`src/rtl/ram_arbiter.sv`:
```
// Two-client round-robin arbiter for a 16x8 single-port asynchronous RAM.
// Each transaction takes three cycles: grant, RAM access, done.
// Every output comes from a register. Request fields are captured on the grant edge.
module ram_arbiter #(
    parameter int ADDR_WIDTH = 4,
    parameter int DATA_WIDTH = 8
) (
    input  logic                  clock,
    input  logic                  resetn,
    input  logic                  req0,
    input  logic                  req1,
    input  logic                  we0,
    input  logic                  we1,
    input  logic [ADDR_WIDTH-1:0] addr0,
    input  logic [ADDR_WIDTH-1:0] addr1,
    input  logic [DATA_WIDTH-1:0] wdata0,
    input  logic [DATA_WIDTH-1:0] wdata1,
    output logic                  gnt0,
    output logic                  gnt1,
    output logic                  done0,
    output logic                  done1,
    output logic [DATA_WIDTH-1:0] rdata0,
    output logic [DATA_WIDTH-1:0] rdata1,
    output logic                  busy,
    output logic                  mem_we,
    output logic                  mem_en,
    output logic [ADDR_WIDTH-1:0] mem_addr,
    output logic [DATA_WIDTH-1:0] mem_wdata,
    input  logic [DATA_WIDTH-1:0] mem_rdata
);

    typedef enum logic [1:0] {
        IDLE   = 2'd0,
        ACCESS = 2'd1,
        DONE   = 2'd2
    } state_t;

    state_t                  state_r, next_state_s;
    logic                    owner_r, owner_s;
    logic                    we_r;
    logic                    last_r;
    logic                    grant_s, rd_load_s, busy_s;
    logic                    gnt0_s, gnt1_s, done0_s, done1_s, mem_we_s, mem_en_s;
    logic                    gnt0_r, gnt1_r, done0_r, done1_r, mem_we_r, mem_en_r, busy_r;
    logic [ADDR_WIDTH-1:0]   mem_addr_r;
    logic [DATA_WIDTH-1:0]   mem_wdata_r, rdata0_r, rdata1_r;

    // Next-state and next-output decode. Outputs are one cycle ahead of their registers.
    always_comb begin
        next_state_s = state_r;
        owner_s      = owner_r;
        grant_s      = 1'b0;
        gnt0_s       = 1'b0;
        gnt1_s       = 1'b0;
        done0_s      = 1'b0;
        done1_s      = 1'b0;
        mem_we_s     = 1'b0;
        mem_en_s     = 1'b0;
        rd_load_s    = 1'b0;
        case (state_r)
            IDLE: begin
                // last_r == 1 means client 1 went last, so client 0 wins a tie
                if (req0 && (!req1 || last_r)) begin
                    grant_s      = 1'b1;
                    owner_s      = 1'b0;
                    gnt0_s       = 1'b1;
                    next_state_s = ACCESS;
                end else if (req1) begin
                    grant_s      = 1'b1;
                    owner_s      = 1'b1;
                    gnt1_s       = 1'b1;
                    next_state_s = ACCESS;
                end else begin
                    next_state_s = IDLE;
                end
            end
            ACCESS: begin
                mem_we_s     = we_r;
                mem_en_s     = ~we_r;
                next_state_s = DONE;
            end
            DONE: begin
                done0_s      = ~owner_r;
                done1_s      = owner_r;
                rd_load_s    = ~we_r;
                next_state_s = IDLE;
            end
            default: begin
                next_state_s = IDLE;
            end
        endcase
        busy_s = (next_state_s != IDLE);
    end

    // FSM state register
    always_ff @(posedge clock or negedge resetn) begin
        if (!resetn) begin
            state_r <= IDLE;
        end else begin
            state_r <= next_state_s;
        end
    end

    // Capture the granted client's request fields. mem_addr/mem_wdata then hold until the next grant.
    always_ff @(posedge clock or negedge resetn) begin
        if (!resetn) begin
            owner_r     <= 1'b0;
            we_r        <= 1'b0;
            mem_addr_r  <= {ADDR_WIDTH{1'b0}};
            mem_wdata_r <= {DATA_WIDTH{1'b0}};
        end else if (grant_s) begin
            owner_r     <= owner_s;
            we_r        <= owner_s ? we1 : we0;
            mem_addr_r  <= owner_s ? addr1 : addr0;
            mem_wdata_r <= owner_s ? wdata1 : wdata0;
        end
    end

    // Registered pulses and RAM controls. Reset clears mem_we/mem_en at once.
    always_ff @(posedge clock or negedge resetn) begin
        if (!resetn) begin
            gnt0_r   <= 1'b0;
            gnt1_r   <= 1'b0;
            done0_r  <= 1'b0;
            done1_r  <= 1'b0;
            mem_we_r <= 1'b0;
            mem_en_r <= 1'b0;
            busy_r   <= 1'b0;
        end else begin
            gnt0_r   <= gnt0_s;
            gnt1_r   <= gnt1_s;
            done0_r  <= done0_s;
            done1_r  <= done1_s;
            mem_we_r <= mem_we_s;
            mem_en_r <= mem_en_s;
            busy_r   <= busy_s;
        end
    end

    // Round-robin memory. It starts at client 1, so client 0 wins the first tie.
    always_ff @(posedge clock or negedge resetn) begin
        if (!resetn) begin
            last_r <= 1'b1;
        end else if (state_r == DONE) begin
            last_r <= owner_r;
        end
    end

    // Per-client read result. It holds until that client's next read completes.
    always_ff @(posedge clock or negedge resetn) begin
        if (!resetn) begin
            rdata0_r <= {DATA_WIDTH{1'b0}};
            rdata1_r <= {DATA_WIDTH{1'b0}};
        end else if (rd_load_s) begin
            if (owner_r) begin
                rdata1_r <= mem_rdata;
            end else begin
                rdata0_r <= mem_rdata;
            end
        end
    end

    assign gnt0      = gnt0_r;
    assign gnt1      = gnt1_r;
    assign done0     = done0_r;
    assign done1     = done1_r;
    assign busy      = busy_r;
    assign mem_we    = mem_we_r;
    assign mem_en    = mem_en_r;
    assign mem_addr  = mem_addr_r;
    assign mem_wdata = mem_wdata_r;
    assign rdata0    = rdata0_r;
    assign rdata1    = rdata1_r;

endmodule

```
`config.mk`:
```
export PLATFORM = asap7
export DESIGN_NAME = ram_arbiter
export DESIGN_NICKNAME = d
export VERILOG_FILES = /design/src/rtl/ram_arbiter.sv
export SDC_FILE = /design/constraint.sdc
export NUM_CORES = 1
export LEC_CHECK = 0
export BUFFER_PORTS_ARGS = -buffer_cell BUFx2_ASAP7_75t_R
export CORE_UTILIZATION = 51
export CORNER = BC
export CTS_CLUSTER_DIAMETER = 25
export DETAILED_ROUTE_END_ITERATION = 10
export PLACE_DENSITY = 0.81
export SETUP_SLACK_MARGIN = 2.0
export SLEW_MARGIN = 10
export SYNTH_ARGS = -nofsm -noshare
export SYNTH_HDL_FRONTEND = slang
export SYNTH_SLANG_ARGS = --single-unit
```
`constraint.sdc`:
```
# times in ps, capacitances in fF
create_clock -name clock -period 200 [get_ports clock]
set_clock_uncertainty 5 [all_clocks]
set_input_delay 40 -clock clock [delete_from_list [all_inputs] [get_ports clock]]
set_output_delay 40 -clock clock [all_outputs]
set_load 0.5 [all_outputs]
```
==> metrics.log, run 1 <==
INFO  metric run_status = finished clean
INFO  metric ys_seq_area_share = 55.9%
INFO  metric routedWlPerCell = 1.55 um
INFO  metric whs_path_depth = 2
INFO  metric slew_viol_final = 0
INFO  metric required = 231 ps
INFO  metric clock-sinks = 40
INFO  metric mappedNetlistArea = 27.1 um^2
INFO  metric finalHoldWorstSlack = 11.3 ps
INFO  metric critical-path-top-delay-family = compound AO/OA/AOI/OAI gates
INFO  metric grt_pass1_vias = 2004
INFO  metric finalCoreUtilization = 71.5%
INFO  metric ys_seq_elements = 40
INFO  metric path_max_fanout = 15
INFO  metric yosys_warnings = 1
INFO  metric p_leak = 16.7 nW
INFO  metric max-slew-margin-rel = 76.9%
INFO  metric boundaryPins = 73
INFO  metric grt.overflow.total = 0
INFO  metric max-cap-violations = 0
INFO  metric grt_first_pass_wirelength = 870 um
INFO  metric yosys.cell_types.count = 23
INFO  metric layout_min_cycle_time = 181 ps
INFO  metric peakVddDrop = 7850 uV
INFO  metric finalWorstSetupSlack = 19.4 ps
INFO  metric rsz_0062_raised_after_global_routing = false
INFO  metric tightestPinTransition = 73.8 ps
INFO  metric worst_path_max_delay_cell = DFFASRHQNx1_ASAP7_75t_R
INFO  metric cp_num_buf_inv = 0
INFO  metric min_to = mem_addr[0]$_DFFE_PN0P_
INFO  metric synth_top_cell_area_share = 55.9%
INFO  metric tns = 0 ps
INFO  metric syn-instance-count = 182
INFO  metric r2r-end = mem_addr[2]$_DFFE_PN0P_
INFO  metric synth_area_per_cell = 0.149 um^2
INFO  metric chipHeight = 9.29 um
INFO  metric path_common_cell = OA211x2_ASAP7_75t_R
INFO  metric grt_start_max_net_pins = 22
INFO  metric route.m3.wl = 246 um
INFO  metric clock_tree.root_cell = BUFx2_ASAP7_75t_R
INFO  metric cts_buffer_depth = 2
INFO  metric min_period_over_period = 90.3%
INFO  metric hpwlAfterDp = 419 um
INFO  metric track_usage = 7.91%
INFO  metric number_of_endpoints_failing_setup_at_the_final_stage = 0
INFO  metric cp_data_arrival_time = 212 ps
INFO  metric netlist_top_cells_area = DFFASRHQNx1_ASAP7_75t_R, AND5x1_ASAP7_75t_R, INVx1_ASAP7_75t_R, OA211x2_ASAP7_75t_R, AO21x1_ASAP7_75t_R
INFO  metric startpoint_to_endpoint_class_of_the_critical_path = flip-flop to flip-flop
INFO  metric startpoint_of_the_tightest_hold_check_path = addr1[0]
INFO  metric final_antenna_net_count = 0
INFO  metric fillCellCount = 289
INFO  metric yosys.area.top_type = DFFASRHQNx1_ASAP7_75t_R
INFO  metric routed-via-count = 2103
INFO  metric critical_path_startpoint = state_r[0]$_DFF_PN0_
INFO  metric wl_m4 = 63 um
INFO  metric start_util = 53.4%
INFO  metric place_ws = 23.2 ps
INFO  metric max_freq = 5.54 GHz
INFO  metric h-tree-depth = 2
INFO  metric firstDrtPassIters = 3
INFO  metric holdCritPathClass = primary input to flip-flop
INFO  metric r2r_cells = 3
INFO  metric cp_cell_sequence = OA211x2 -> OR2x4 -> OA211x2
INFO  metric tritoncts = done
INFO  metric clkSlewWorstSetupHoldPaths = 27 ps
INFO  metric startpoint_of_the_worst_register_to_register_path = state_r[0]$_DFF_PN0_
INFO  metric regToRegSetupSlack = 19 ps
INFO  metric postCtsSetupBuffers = 0
INFO  metric synthToLayoutAreaGrowth = 33.8%
INFO  metric placement.io_buffers = 72
INFO  metric floorplan_die_area = 86.4 um^2
INFO  metric ys_dominant_reg_cell = DFFASRHQNx1_ASAP7_75t_R
INFO  metric synth.top_cells.by_count = DFFASRHQNx1_ASAP7_75t_R, INVx1_ASAP7_75t_R, AO21x1_ASAP7_75t_R
INFO  metric die_w = 9.29 um
INFO  metric core_area = 50.8 um^2
INFO  metric routed_wl = 538 um
INFO  metric fin_nets = 333
INFO  metric power.density = 40900 nW/um^2
INFO  metric final-hold-violation-count = 0
INFO  metric cts_inserted_buffers = 5
INFO  metric worst_skew_pair.late_latency = 39 ps
INFO  metric synthArstFlopShare = 100%
INFO  metric endpoint_kind = flip-flop
INFO  metric drive_gt1_share = 40.9%
INFO  metric drc_markers = 0
INFO  metric place.gp.congestion = 0.544
INFO  metric first_iter_violations = 23
INFO  metric viasPerCell = 6.04
INFO  metric insertedDiodeCount = 0
INFO  metric routed_length_on_m2 = 178 um
INFO  metric critical_path.max_stage_delay = 62 ps
INFO  metric fp_rows = 26
INFO  metric critical_path.startpoint_type = flip-flop
## worst max path at each step
| stage | endpoint | slack (ps) | depth (start not counted) |
|---|---|---|---|
| 6_report | mem_addr[2]$_DFFE_PN0P_ | 19 | 3 |
| 5_1_grt | mem_addr[2]$_DFFE_PN0P_ | 15 | 3 |
| 4_1_cts | mem_addr[2]$_DFFE_PN0P_ | 19 | 3 |
| 3_5_place_dp | mem_addr[2]$_DFFE_PN0P_ | 23 | 3 |
| 3_3_place_gp | mem_wdata[2]$_DFFE_PN0P_ | 26 | 3 |
| 2_1_floorplan | we_r$_DFFE_PN0P_ | 37 | 4 |
## kinds of logic after synthesis
group | share of synthesized area [%]
compound gates | 13.1
simple gates | 20.6
buf+inv | 10.3
other cells | 0.161
flops | 55.9
## cell type report
type | instances | area (um^2) | share of cell area (%)
sequential | 40 | 15.2 | 41.8
tap | 52 | 1.52 | 4.18
tie | 40 | 1.75 | 4.82
multi-input combinational | 88 | 9.13 | 25.1
clock buffer | 8 | 1.01 | 2.77
timing repair buffer | 78 | 5.88 | 16.2
inverter | 42 | 1.87 | 5.14
## layout by cell type (no fill, tap or decap)
master / count
OR2x2_ASAP7_75t_R: 8
AND3x2_ASAP7_75t_R: 1
OR4x1_ASAP7_75t_R: 2
OA21x2_ASAP7_75t_R: 1
INVx2_ASAP7_75t_R: 2
BUFx2_ASAP7_75t_R: 78
INVx1_ASAP7_75t_R: 40
NOR2x1_ASAP7_75t_R: 2
BUFx12_ASAP7_75t_R: 2
AND5x1_ASAP7_75t_R: 16
BUFx3_ASAP7_75t_R: 3
AND3x1_ASAP7_75t_R: 3
BUFx6f_ASAP7_75t_R: 2
OA211x2_ASAP7_75t_R: 14
DFFASRHQNx1_ASAP7_75t_R: 40
NAND2x1_ASAP7_75t_R: 1
NAND3x2_ASAP7_75t_R: 1
AO211x2_ASAP7_75t_R: 1
BUFx8_ASAP7_75t_R: 1
AO21x1_ASAP7_75t_R: 18
AND2x2_ASAP7_75t_R: 2
TIEHIx1_ASAP7_75t_R: 40
OR3x1_ASAP7_75t_R: 13
OR2x4_ASAP7_75t_R: 5
## report_power, final
group          leakage [nW]  switching, W  internal, W
clock                 0.826     0.0000974     0.000124
sequential             4.62     0.0000524     0.000499
combinational          11.2      0.000332     0.000381
total                  16.7      0.000482      0.00100
## worst reg2reg max path: stages (launching register included)
cell                     delay, ps
DFFASRHQNx1_ASAP7_75t_R         62
OA211x2_ASAP7_75t_R             53
OR2x4_ASAP7_75t_R               31
OA211x2_ASAP7_75t_R             27
## layer usage
metal	track usage (%)	part of all wire, %	up-vias
M1	-	-	795
M2	16.0	33	1081
M3	14.7	46	176
M4	3.66	12	51
M5	4.99	9.1	0
M6	0	0	0
M7	0	0	-
## registers in the layout, indices dropped and copies added (netlist names)
| signal | flops |
|---|---|
| done0 | 1 |
| rdata1 | 8 |
| gnt1 | 1 |
| gnt0 | 1 |
| busy | 1 |
| mem_en | 1 |
| done1 | 1 |
| mem_addr | 4 |
| mem_we | 1 |
| mem_wdata | 8 |
| rdata0 | 8 |
| state_r | 2 |
| last_r | 1 |
| we_r | 1 |
| owner_r | 1 |
## what timing repair did
item	4_1_cts	5_1_grt
endpoints found under the hold margin	0	2
endpoints found under the setup margin	0	0
gates resized for setup	0	0
hold buffers	0	1
## stage by stage
step	instances	power (W)	cell area [um^2]
finish	348	0.00149	36.3
global route	348	0.00154	36.3
CTS	347	0.00149	36.2
detailed placement	339	0.00128	35.2
global placement	339	0.00127	35.2
floorplan	221	0.00109	28.8
(Power assumes the default switching activity.)
==> inputs of run 2 (changes only) <==
--- a/config.mk
+++ b/config.mk
@@ -5,12 +5,13 @@
 export SDC_FILE = /design/constraint.sdc
 export NUM_CORES = 1
 export LEC_CHECK = 0
+export ABC_AREA = 1
 export BUFFER_PORTS_ARGS = -buffer_cell BUFx2_ASAP7_75t_R
-export CORE_UTILIZATION = 51
+export CORE_UTILIZATION = 53
 export CORNER = BC
 export CTS_CLUSTER_DIAMETER = 25
 export DETAILED_ROUTE_END_ITERATION = 10
-export PLACE_DENSITY = 0.81
+export PLACE_DENSITY = 0.82
 export SETUP_SLACK_MARGIN = 2.0
 export SLEW_MARGIN = 10
 export SYNTH_ARGS = -nofsm -noshare
==> metrics.log, run 2 <==
INFO  metric drive_gt1_share = 27.0%
INFO  metric layout_min_cycle_time = 180 ps
INFO  metric hpwlAfterDp = 428 um
INFO  metric firstDrtPassIters = 3
INFO  metric final_antenna_net_count = 0
INFO  metric regToRegSetupSlack = 20 ps
INFO  metric postCtsSetupBuffers = 0
INFO  metric tritoncts = done
INFO  metric fp_rows = 28
INFO  metric yosys.cell_types.count = 19
INFO  metric power.density = 39500 nW/um^2
INFO  metric die_w = 9.73 um
INFO  metric fin_nets = 383
INFO  metric start_util = 54.6%
INFO  metric grt_start_max_net_pins = 23
INFO  metric boundaryPins = 73
INFO  metric rsz_0062_raised_after_global_routing = false
INFO  metric post-layout-total-power = 0.00161 W
INFO  metric drc_markers = 0
INFO  metric required = 230 ps
INFO  metric cp_data_arrival_time = 210 ps
INFO  metric path_max_fanout = 16
INFO  metric synth_top_cell_area_share = 47.9%
INFO  metric p_leak = 17.4 nW
INFO  metric synth.top_cells.by_count = INVx1_ASAP7_75t_R, DFFASRHQNx1_ASAP7_75t_R, NAND2x1_ASAP7_75t_R
INFO  metric min_period_over_period = 90.0%
INFO  metric synthArstFlopShare = 100%
INFO  metric holdCritPathClass = primary input to flip-flop
INFO  metric synthToLayoutAreaGrowth = 28.8%
INFO  metric wl_m4 = 71 um
INFO  metric cts-hold-fix-buffers = 0
INFO  metric max-cap-violations = 0
INFO  metric most_numerous_cell_in_the_yosys_netlist = INVx1_ASAP7_75t_R
INFO  metric place.gp.congestion = 0.534
INFO  metric startpoint_to_endpoint_class_of_the_critical_path = flip-flop to flip-flop
INFO  metric mappedNetlistArea = 31.6 um^2
INFO  metric grt_pass1_vias = 2172
INFO  metric cts_repair_resize_count = 0
INFO  metric max_freq = 5.56 GHz
INFO  metric cts_buffer_depth = 2
INFO  metric netlist_top_cells_area = DFFASRHQNx1_ASAP7_75t_R, INVx1_ASAP7_75t_R, NAND2x1_ASAP7_75t_R, NAND3x1_ASAP7_75t_R, NOR3x1_ASAP7_75t_R
INFO  metric syn-instance-count = 229
INFO  metric ys_seq_elements = 40
INFO  metric routed-via-count = 2180
INFO  metric layout_common_cells = BUFx2_ASAP7_75t_R, INVx1_ASAP7_75t_R, DFFASRHQNx1_ASAP7_75t_R, TIEHIx1_ASAP7_75t_R, NAND2x1_ASAP7_75t_R
INFO  metric path_common_cell = NAND2x2_ASAP7_75t_R
INFO  metric chipHeight = 9.73 um
INFO  metric routed_wl = 551 um
INFO  metric track_usage = 7.63%
INFO  metric worst_skew_pair.late_latency = 38 ps
INFO  metric max-slew-margin-rel = 58.7%
INFO  metric viasPerCell = 5.44
INFO  metric h-tree-depth = 2
INFO  metric first_iter_violations = 29
INFO  metric final_common_cell = BUFx2_ASAP7_75t_R
INFO  metric worst_path_max_delay_cell = DFFASRHQNx1_ASAP7_75t_R
INFO  metric endpoint_kind = flip-flop
INFO  metric fillCellCount = 325
INFO  metric floorplan_die_area = 94.6 um^2
INFO  metric peakVddDrop = 8300 uV
INFO  metric synthXorXnorAreaFrac = 0%
INFO  metric routedWlPerCell = 1.37 um
INFO  metric final-hold-violation-count = 0
INFO  metric critical_path.max_stage_delay = 56 ps
INFO  metric insertedDiodeCount = 0
INFO  metric run_status = finished clean
INFO  metric critical_path.startpoint_type = flip-flop
INFO  metric grt.overflow.total = 0
INFO  metric route.m3.wl = 259 um
INFO  metric grt_first_pass_wirelength = 949 um
INFO  metric number_of_endpoints_failing_setup_at_the_final_stage = 0
INFO  metric clkSlewWorstSetupHoldPaths = 26 ps
INFO  metric yosys_warnings = 1
INFO  metric clock-sinks = 40
INFO  metric placement.io_buffers = 72
INFO  metric routed_length_on_m2 = 194 um
INFO  metric cp_cell_sequence = INVx1 -> NAND2x2 -> NOR2x2 -> NAND2x2 -> NOR2x1 -> AO21x1
INFO  metric post_synth_and_or_nand_nor_area_fraction = 29.2%
INFO  metric slew_viol_final = 0
INFO  metric clock_tree.root_cell = BUFx2_ASAP7_75t_R
INFO  metric arithmetic_cell_share_of_the_synthesized_area_counting_full_adders_half_adders_and_majority_gates = 0%
INFO  metric cts_inserted_buffers = 5
INFO  metric synth_area_per_cell = 0.138 um^2
INFO  metric core_area = 58.0 um^2
INFO  metric largest_family_of_logic_cells_by_synthesized_area = simple AND/OR/NAND/NOR gates
INFO  metric synth_compound_area_share = 11.2%
INFO  metric tns = 0 ps
INFO  metric tightestPinTransition = 132 ps
INFO  metric ys_seq_area_share = 47.9%
INFO  metric yosys.area.top_type = DFFASRHQNx1_ASAP7_75t_R
INFO  metric ys_dominant_reg_cell = DFFASRHQNx1_ASAP7_75t_R
## run 2: worst paths after layout
kind	start	end	depth (start not counted)
max reg2reg	state_r[1]$_DFF_PN0_	rdata1[5]$_DFFE_PN0P_	6
min in group asynchronous	resetn	rdata0[5]$_DFFE_PN0P_	2
max in group asynchronous	resetn	mem_addr[2]$_DFFE_PN0P_	3
min reg2reg	owner_r$_DFFE_PN0P_	done1$_DFF_PN0_	1
min	wdata1[6]	mem_wdata[6]$_DFFE_PN0P_	3
max	state_r[1]$_DFF_PN0_	rdata1[5]$_DFFE_PN0P_	6
## run 2: report_power, final
| part | internal (W) | switching, W | total, W |
|---|---|---|---|
| combinational | 0.000361 | 0.000500 | 0.000861 |
| clock | 0.0000740 | 0.0000935 | 0.000167 |
| sequential | 0.000515 | 0.0000669 | 0.000582 |
| total | 0.000950 | 0.000660 | 0.00161 |
## run 2: layout make-up
class                      instances  area [um^2]  share of cell area [%]
tap                               56         1.63                    4.01
tie                               40         1.75                    4.29
multi-input combinational        115         12.8                    31.4
clock buffer                       7        0.671                    1.65
timing repair buffer              78         5.88                    14.4
sequential                        40         15.2                    37.2
inverter                          65         2.87                    7.05
## run 2: metrics by stage
stage | cell area (um^2) | util (%) | hold WS (ps) | setup WS (ps) | instances
detailed placement | 40.0 | 69.0 | 42.5 | 24.7 | 393
finish | 40.8 | 70.3 | 9.95 | 20.1 | 401
global placement | 40.0 | 69.0 | 42.3 | 26.5 | 393
floorplan | 33.3 | - | 9.21 | 18.3 | 268
CTS | 40.7 | 70.2 | 0.886 | 20.5 | 400
global route | 40.8 | 70.3 | 8.41 | 12.4 | 401
## run 2: cell families (layout without fill, tap and decap cells)
group,Yosys count,in the layout
other,1,40
buffers and inverters,73,150
DFF,40,40
and+or+nand+nor,80,80
AOI/OAI and AO/OA,35,35
## run 2: routing by layer
metal	part of all wire, %	up-vias	global-route usage [%]
M4	13	31	4.13
M5	4.7	0	2.81
M1	-	867	-
M6	0	0	0
M3	47	148	14.6
M7	0	-	0
M2	35	1134	16.0
## run 2: critical path, delay by kind of cell (launching register included)
kind            cells  cell delay (ps)
buf+inv             1               20
flops               1               56
compound gates      1               18
simple gates        4               74
==> inputs of run 3 (changes only) <==
--- a/config.mk
+++ b/config.mk
@@ -7,6 +7,7 @@
 export LEC_CHECK = 0
 export ABC_AREA = 1
 export BUFFER_PORTS_ARGS = -buffer_cell BUFx2_ASAP7_75t_R
+export CORE_MARGIN = 1.2
 export CORE_UTILIZATION = 53
 export CORNER = BC
 export CTS_CLUSTER_DIAMETER = 25
==> constraint.sdc (replaced) <==
# times in ps, capacitances in fF
create_clock -name clock -period 200 [get_ports clock]
set_clock_uncertainty 5 [all_clocks]
set_input_delay 40 -clock clock [delete_from_list [all_inputs] [get_ports clock]]
set_output_delay 40 -clock clock [all_outputs]
set_load 1 [all_outputs]
==> metrics.log, run 3 (synthesis results as in run 2) <==
INFO  metric max-cap-violations = 0
INFO  metric max_freq = 5.56 GHz
INFO  metric h-tree-depth = 2
INFO  metric final_cells = 402
INFO  metric hpwlAfterDp = 457 um
INFO  metric min_period_over_period = 90.0%
INFO  metric slew_viol_final = 0
INFO  metric grt.overflow.total = 0
INFO  metric number_of_endpoints_failing_setup_at_the_final_stage = 0
INFO  metric boundaryPins = 73
INFO  metric cts_buffer_depth = 2
INFO  metric synthToLayoutAreaGrowth = 29.1%
INFO  metric clkSlewWorstSetupHoldPaths = 27 ps
INFO  metric die_w = 10.1 um
INFO  metric core_area = 58.0 um^2
INFO  metric clock-sinks = 40
INFO  metric final_antenna_net_count = 0
INFO  metric layout_min_cycle_time = 180 ps
INFO  metric firstDrtPassIters = 3
INFO  metric clock_tree.root_cell = BUFx2_ASAP7_75t_R
INFO  metric critical_path.startpoint_type = flip-flop
INFO  metric p_leak = 17.4 nW
INFO  metric routed-via-count = 2184
INFO  metric layout_common_cells = BUFx2_ASAP7_75t_R, INVx1_ASAP7_75t_R, DFFASRHQNx1_ASAP7_75t_R, TIEHIx1_ASAP7_75t_R, NAND2x1_ASAP7_75t_R
INFO  metric multiInputGateArea = 12.8 um^2
INFO  metric postCtsSetupBuffers = 0
INFO  metric holdCritPathClass = primary input to async pin
INFO  metric track_usage = 7.35%
INFO  metric sequential_cell_area = 15.2 um^2
INFO  metric endpoint_kind = flip-flop
INFO  metric place.gp.congestion = 0.518
INFO  metric finalWorstSetupSlack = 20.0 ps
INFO  metric power.density = 40500 nW/um^2
INFO  metric startpoint_to_endpoint_class_of_the_critical_path = flip-flop to flip-flop
INFO  metric insertedDiodeCount = 0
INFO  metric cts_inserted_buffers = 5
INFO  metric final_common_cell = BUFx2_ASAP7_75t_R
INFO  metric grt_start_max_net_pins = 27
INFO  metric run_status = finished clean
INFO  metric final-hold-violation-count = 0
INFO  metric path_max_fanout = 16
INFO  metric fin_nets = 383
INFO  metric finalHoldWorstSlack = 0.530 ps
INFO  metric cp_data_arrival_time = 202 ps
INFO  metric required = 222 ps
INFO  metric routedWlPerCell = 1.42 um
INFO  metric fillCellCount = 345
INFO  metric drc_markers = 0
INFO  metric rsz_0062_raised_after_global_routing = false
INFO  metric placed_cells_incl_taps = 394
INFO  metric place_ws = 24.4 ps
INFO  metric grt_pass1_vias = 2243
INFO  metric placement.io_buffers = 72
INFO  metric tightestPinTransition = 132 ps
INFO  metric start_util = 54.6%
INFO  metric floorplan_die_area = 103 um^2
INFO  metric chipHeight = 10.1 um
INFO  metric cts_repair_resize_count = 0
INFO  metric viasPerCell = 5.43
INFO  metric first_iter_violations = 36
INFO  metric cts-hold-fix-buffers = 0
INFO  metric tritoncts = done
INFO  metric drive_gt1_share = 27.2%
INFO  metric peakVddDrop = 9610 uV
INFO  metric tns = 0 ps
INFO  metric fp_rows = 28
INFO  metric routed_wl = 572 um
INFO  metric grt_first_pass_wirelength = 956 um
INFO  metric max-slew-margin-rel = 58.6%
INFO  metric worst_skew_pair.late_latency = 39 ps
## run 3: changes by cell type in the layout (fill, tap and decap cells not counted), sizes merged
cell	change
INV	+1
## run 3: path summary, 6_finish.rpt
kind | from | endpoint | slack (ps) | depth (start not counted)
setup / recovery | state_r[1]$_DFF_PN0_ | rdata1[5]$_DFFE_PN0P_ | 20 | 5
hold / removal | resetn | rdata0[7]$_DFFE_PN0P_ | 0.5 | 1
setup reg to reg | state_r[1]$_DFF_PN0_ | rdata1[5]$_DFFE_PN0P_ | 20 | 5
hold reg to reg | owner_r$_DFFE_PN0P_ | done1$_DFF_PN0_ | 37 | 1
max in group asynchronous | resetn | rdata0[4]$_DFFE_PN0P_ | 129 | 2
min in group clock | req1 | gnt1$_DFF_PN0_ | 8 | 2
## run 3: cell type report
cell class,count,area share (%)
Inverter,65,7.03
Clock buffer,7,1.64
Sequential cell,40,37.1
Multi-Input combinational cell,115,31.3
Tap cell,56,4.00
Tie cell,40,4.28
Timing Repair Buffer,78,14.4
Clock inverter,1,0.178
## run 3: layer usage
layer | GRT usage, % | routed length [um] | vias to the layer above
M2 | 13.7 | 185 | 1143
M3 | 15.5 | 281 | 137
M5 | 2.22 | 24 | 0
M4 | 4.44 | 82 | 36
M7 | 0 | 0 | -
M1 | - | - | 868
M6 | 0 | 0 | 0
## run 3: power breakdown
part	internal [W]	total [W]	switching, W
combinational	0.000366	0.000901	0.000534
sequential	0.000515	0.000578	0.0000631
clock	0.0000767	0.000175	0.0000981
total	0.000958	0.00165	0.000695
## run 3: through the flow
stage               power (W)  util (%)  cell area (um^2)
detailed placement    0.00150      69.2              40.1
global route          0.00172      70.5              40.9
global placement      0.00148      69.2              40.1
finish                0.00165      70.5              40.9
CTS                   0.00167      70.5              40.9
floorplan             0.00126         -              33.3
## run 3: critical path, cell delays in order (launching register included)
cell,delay [ps]
DFFASRHQNx1_ASAP7_75t_R,56
INVx1_ASAP7_75t_R,20
NAND2x2_ASAP7_75t_R,18
NOR2x2_ASAP7_75t_R,13
NAND2x2_ASAP7_75t_R,28
AO21x1_ASAP7_75t_R,21
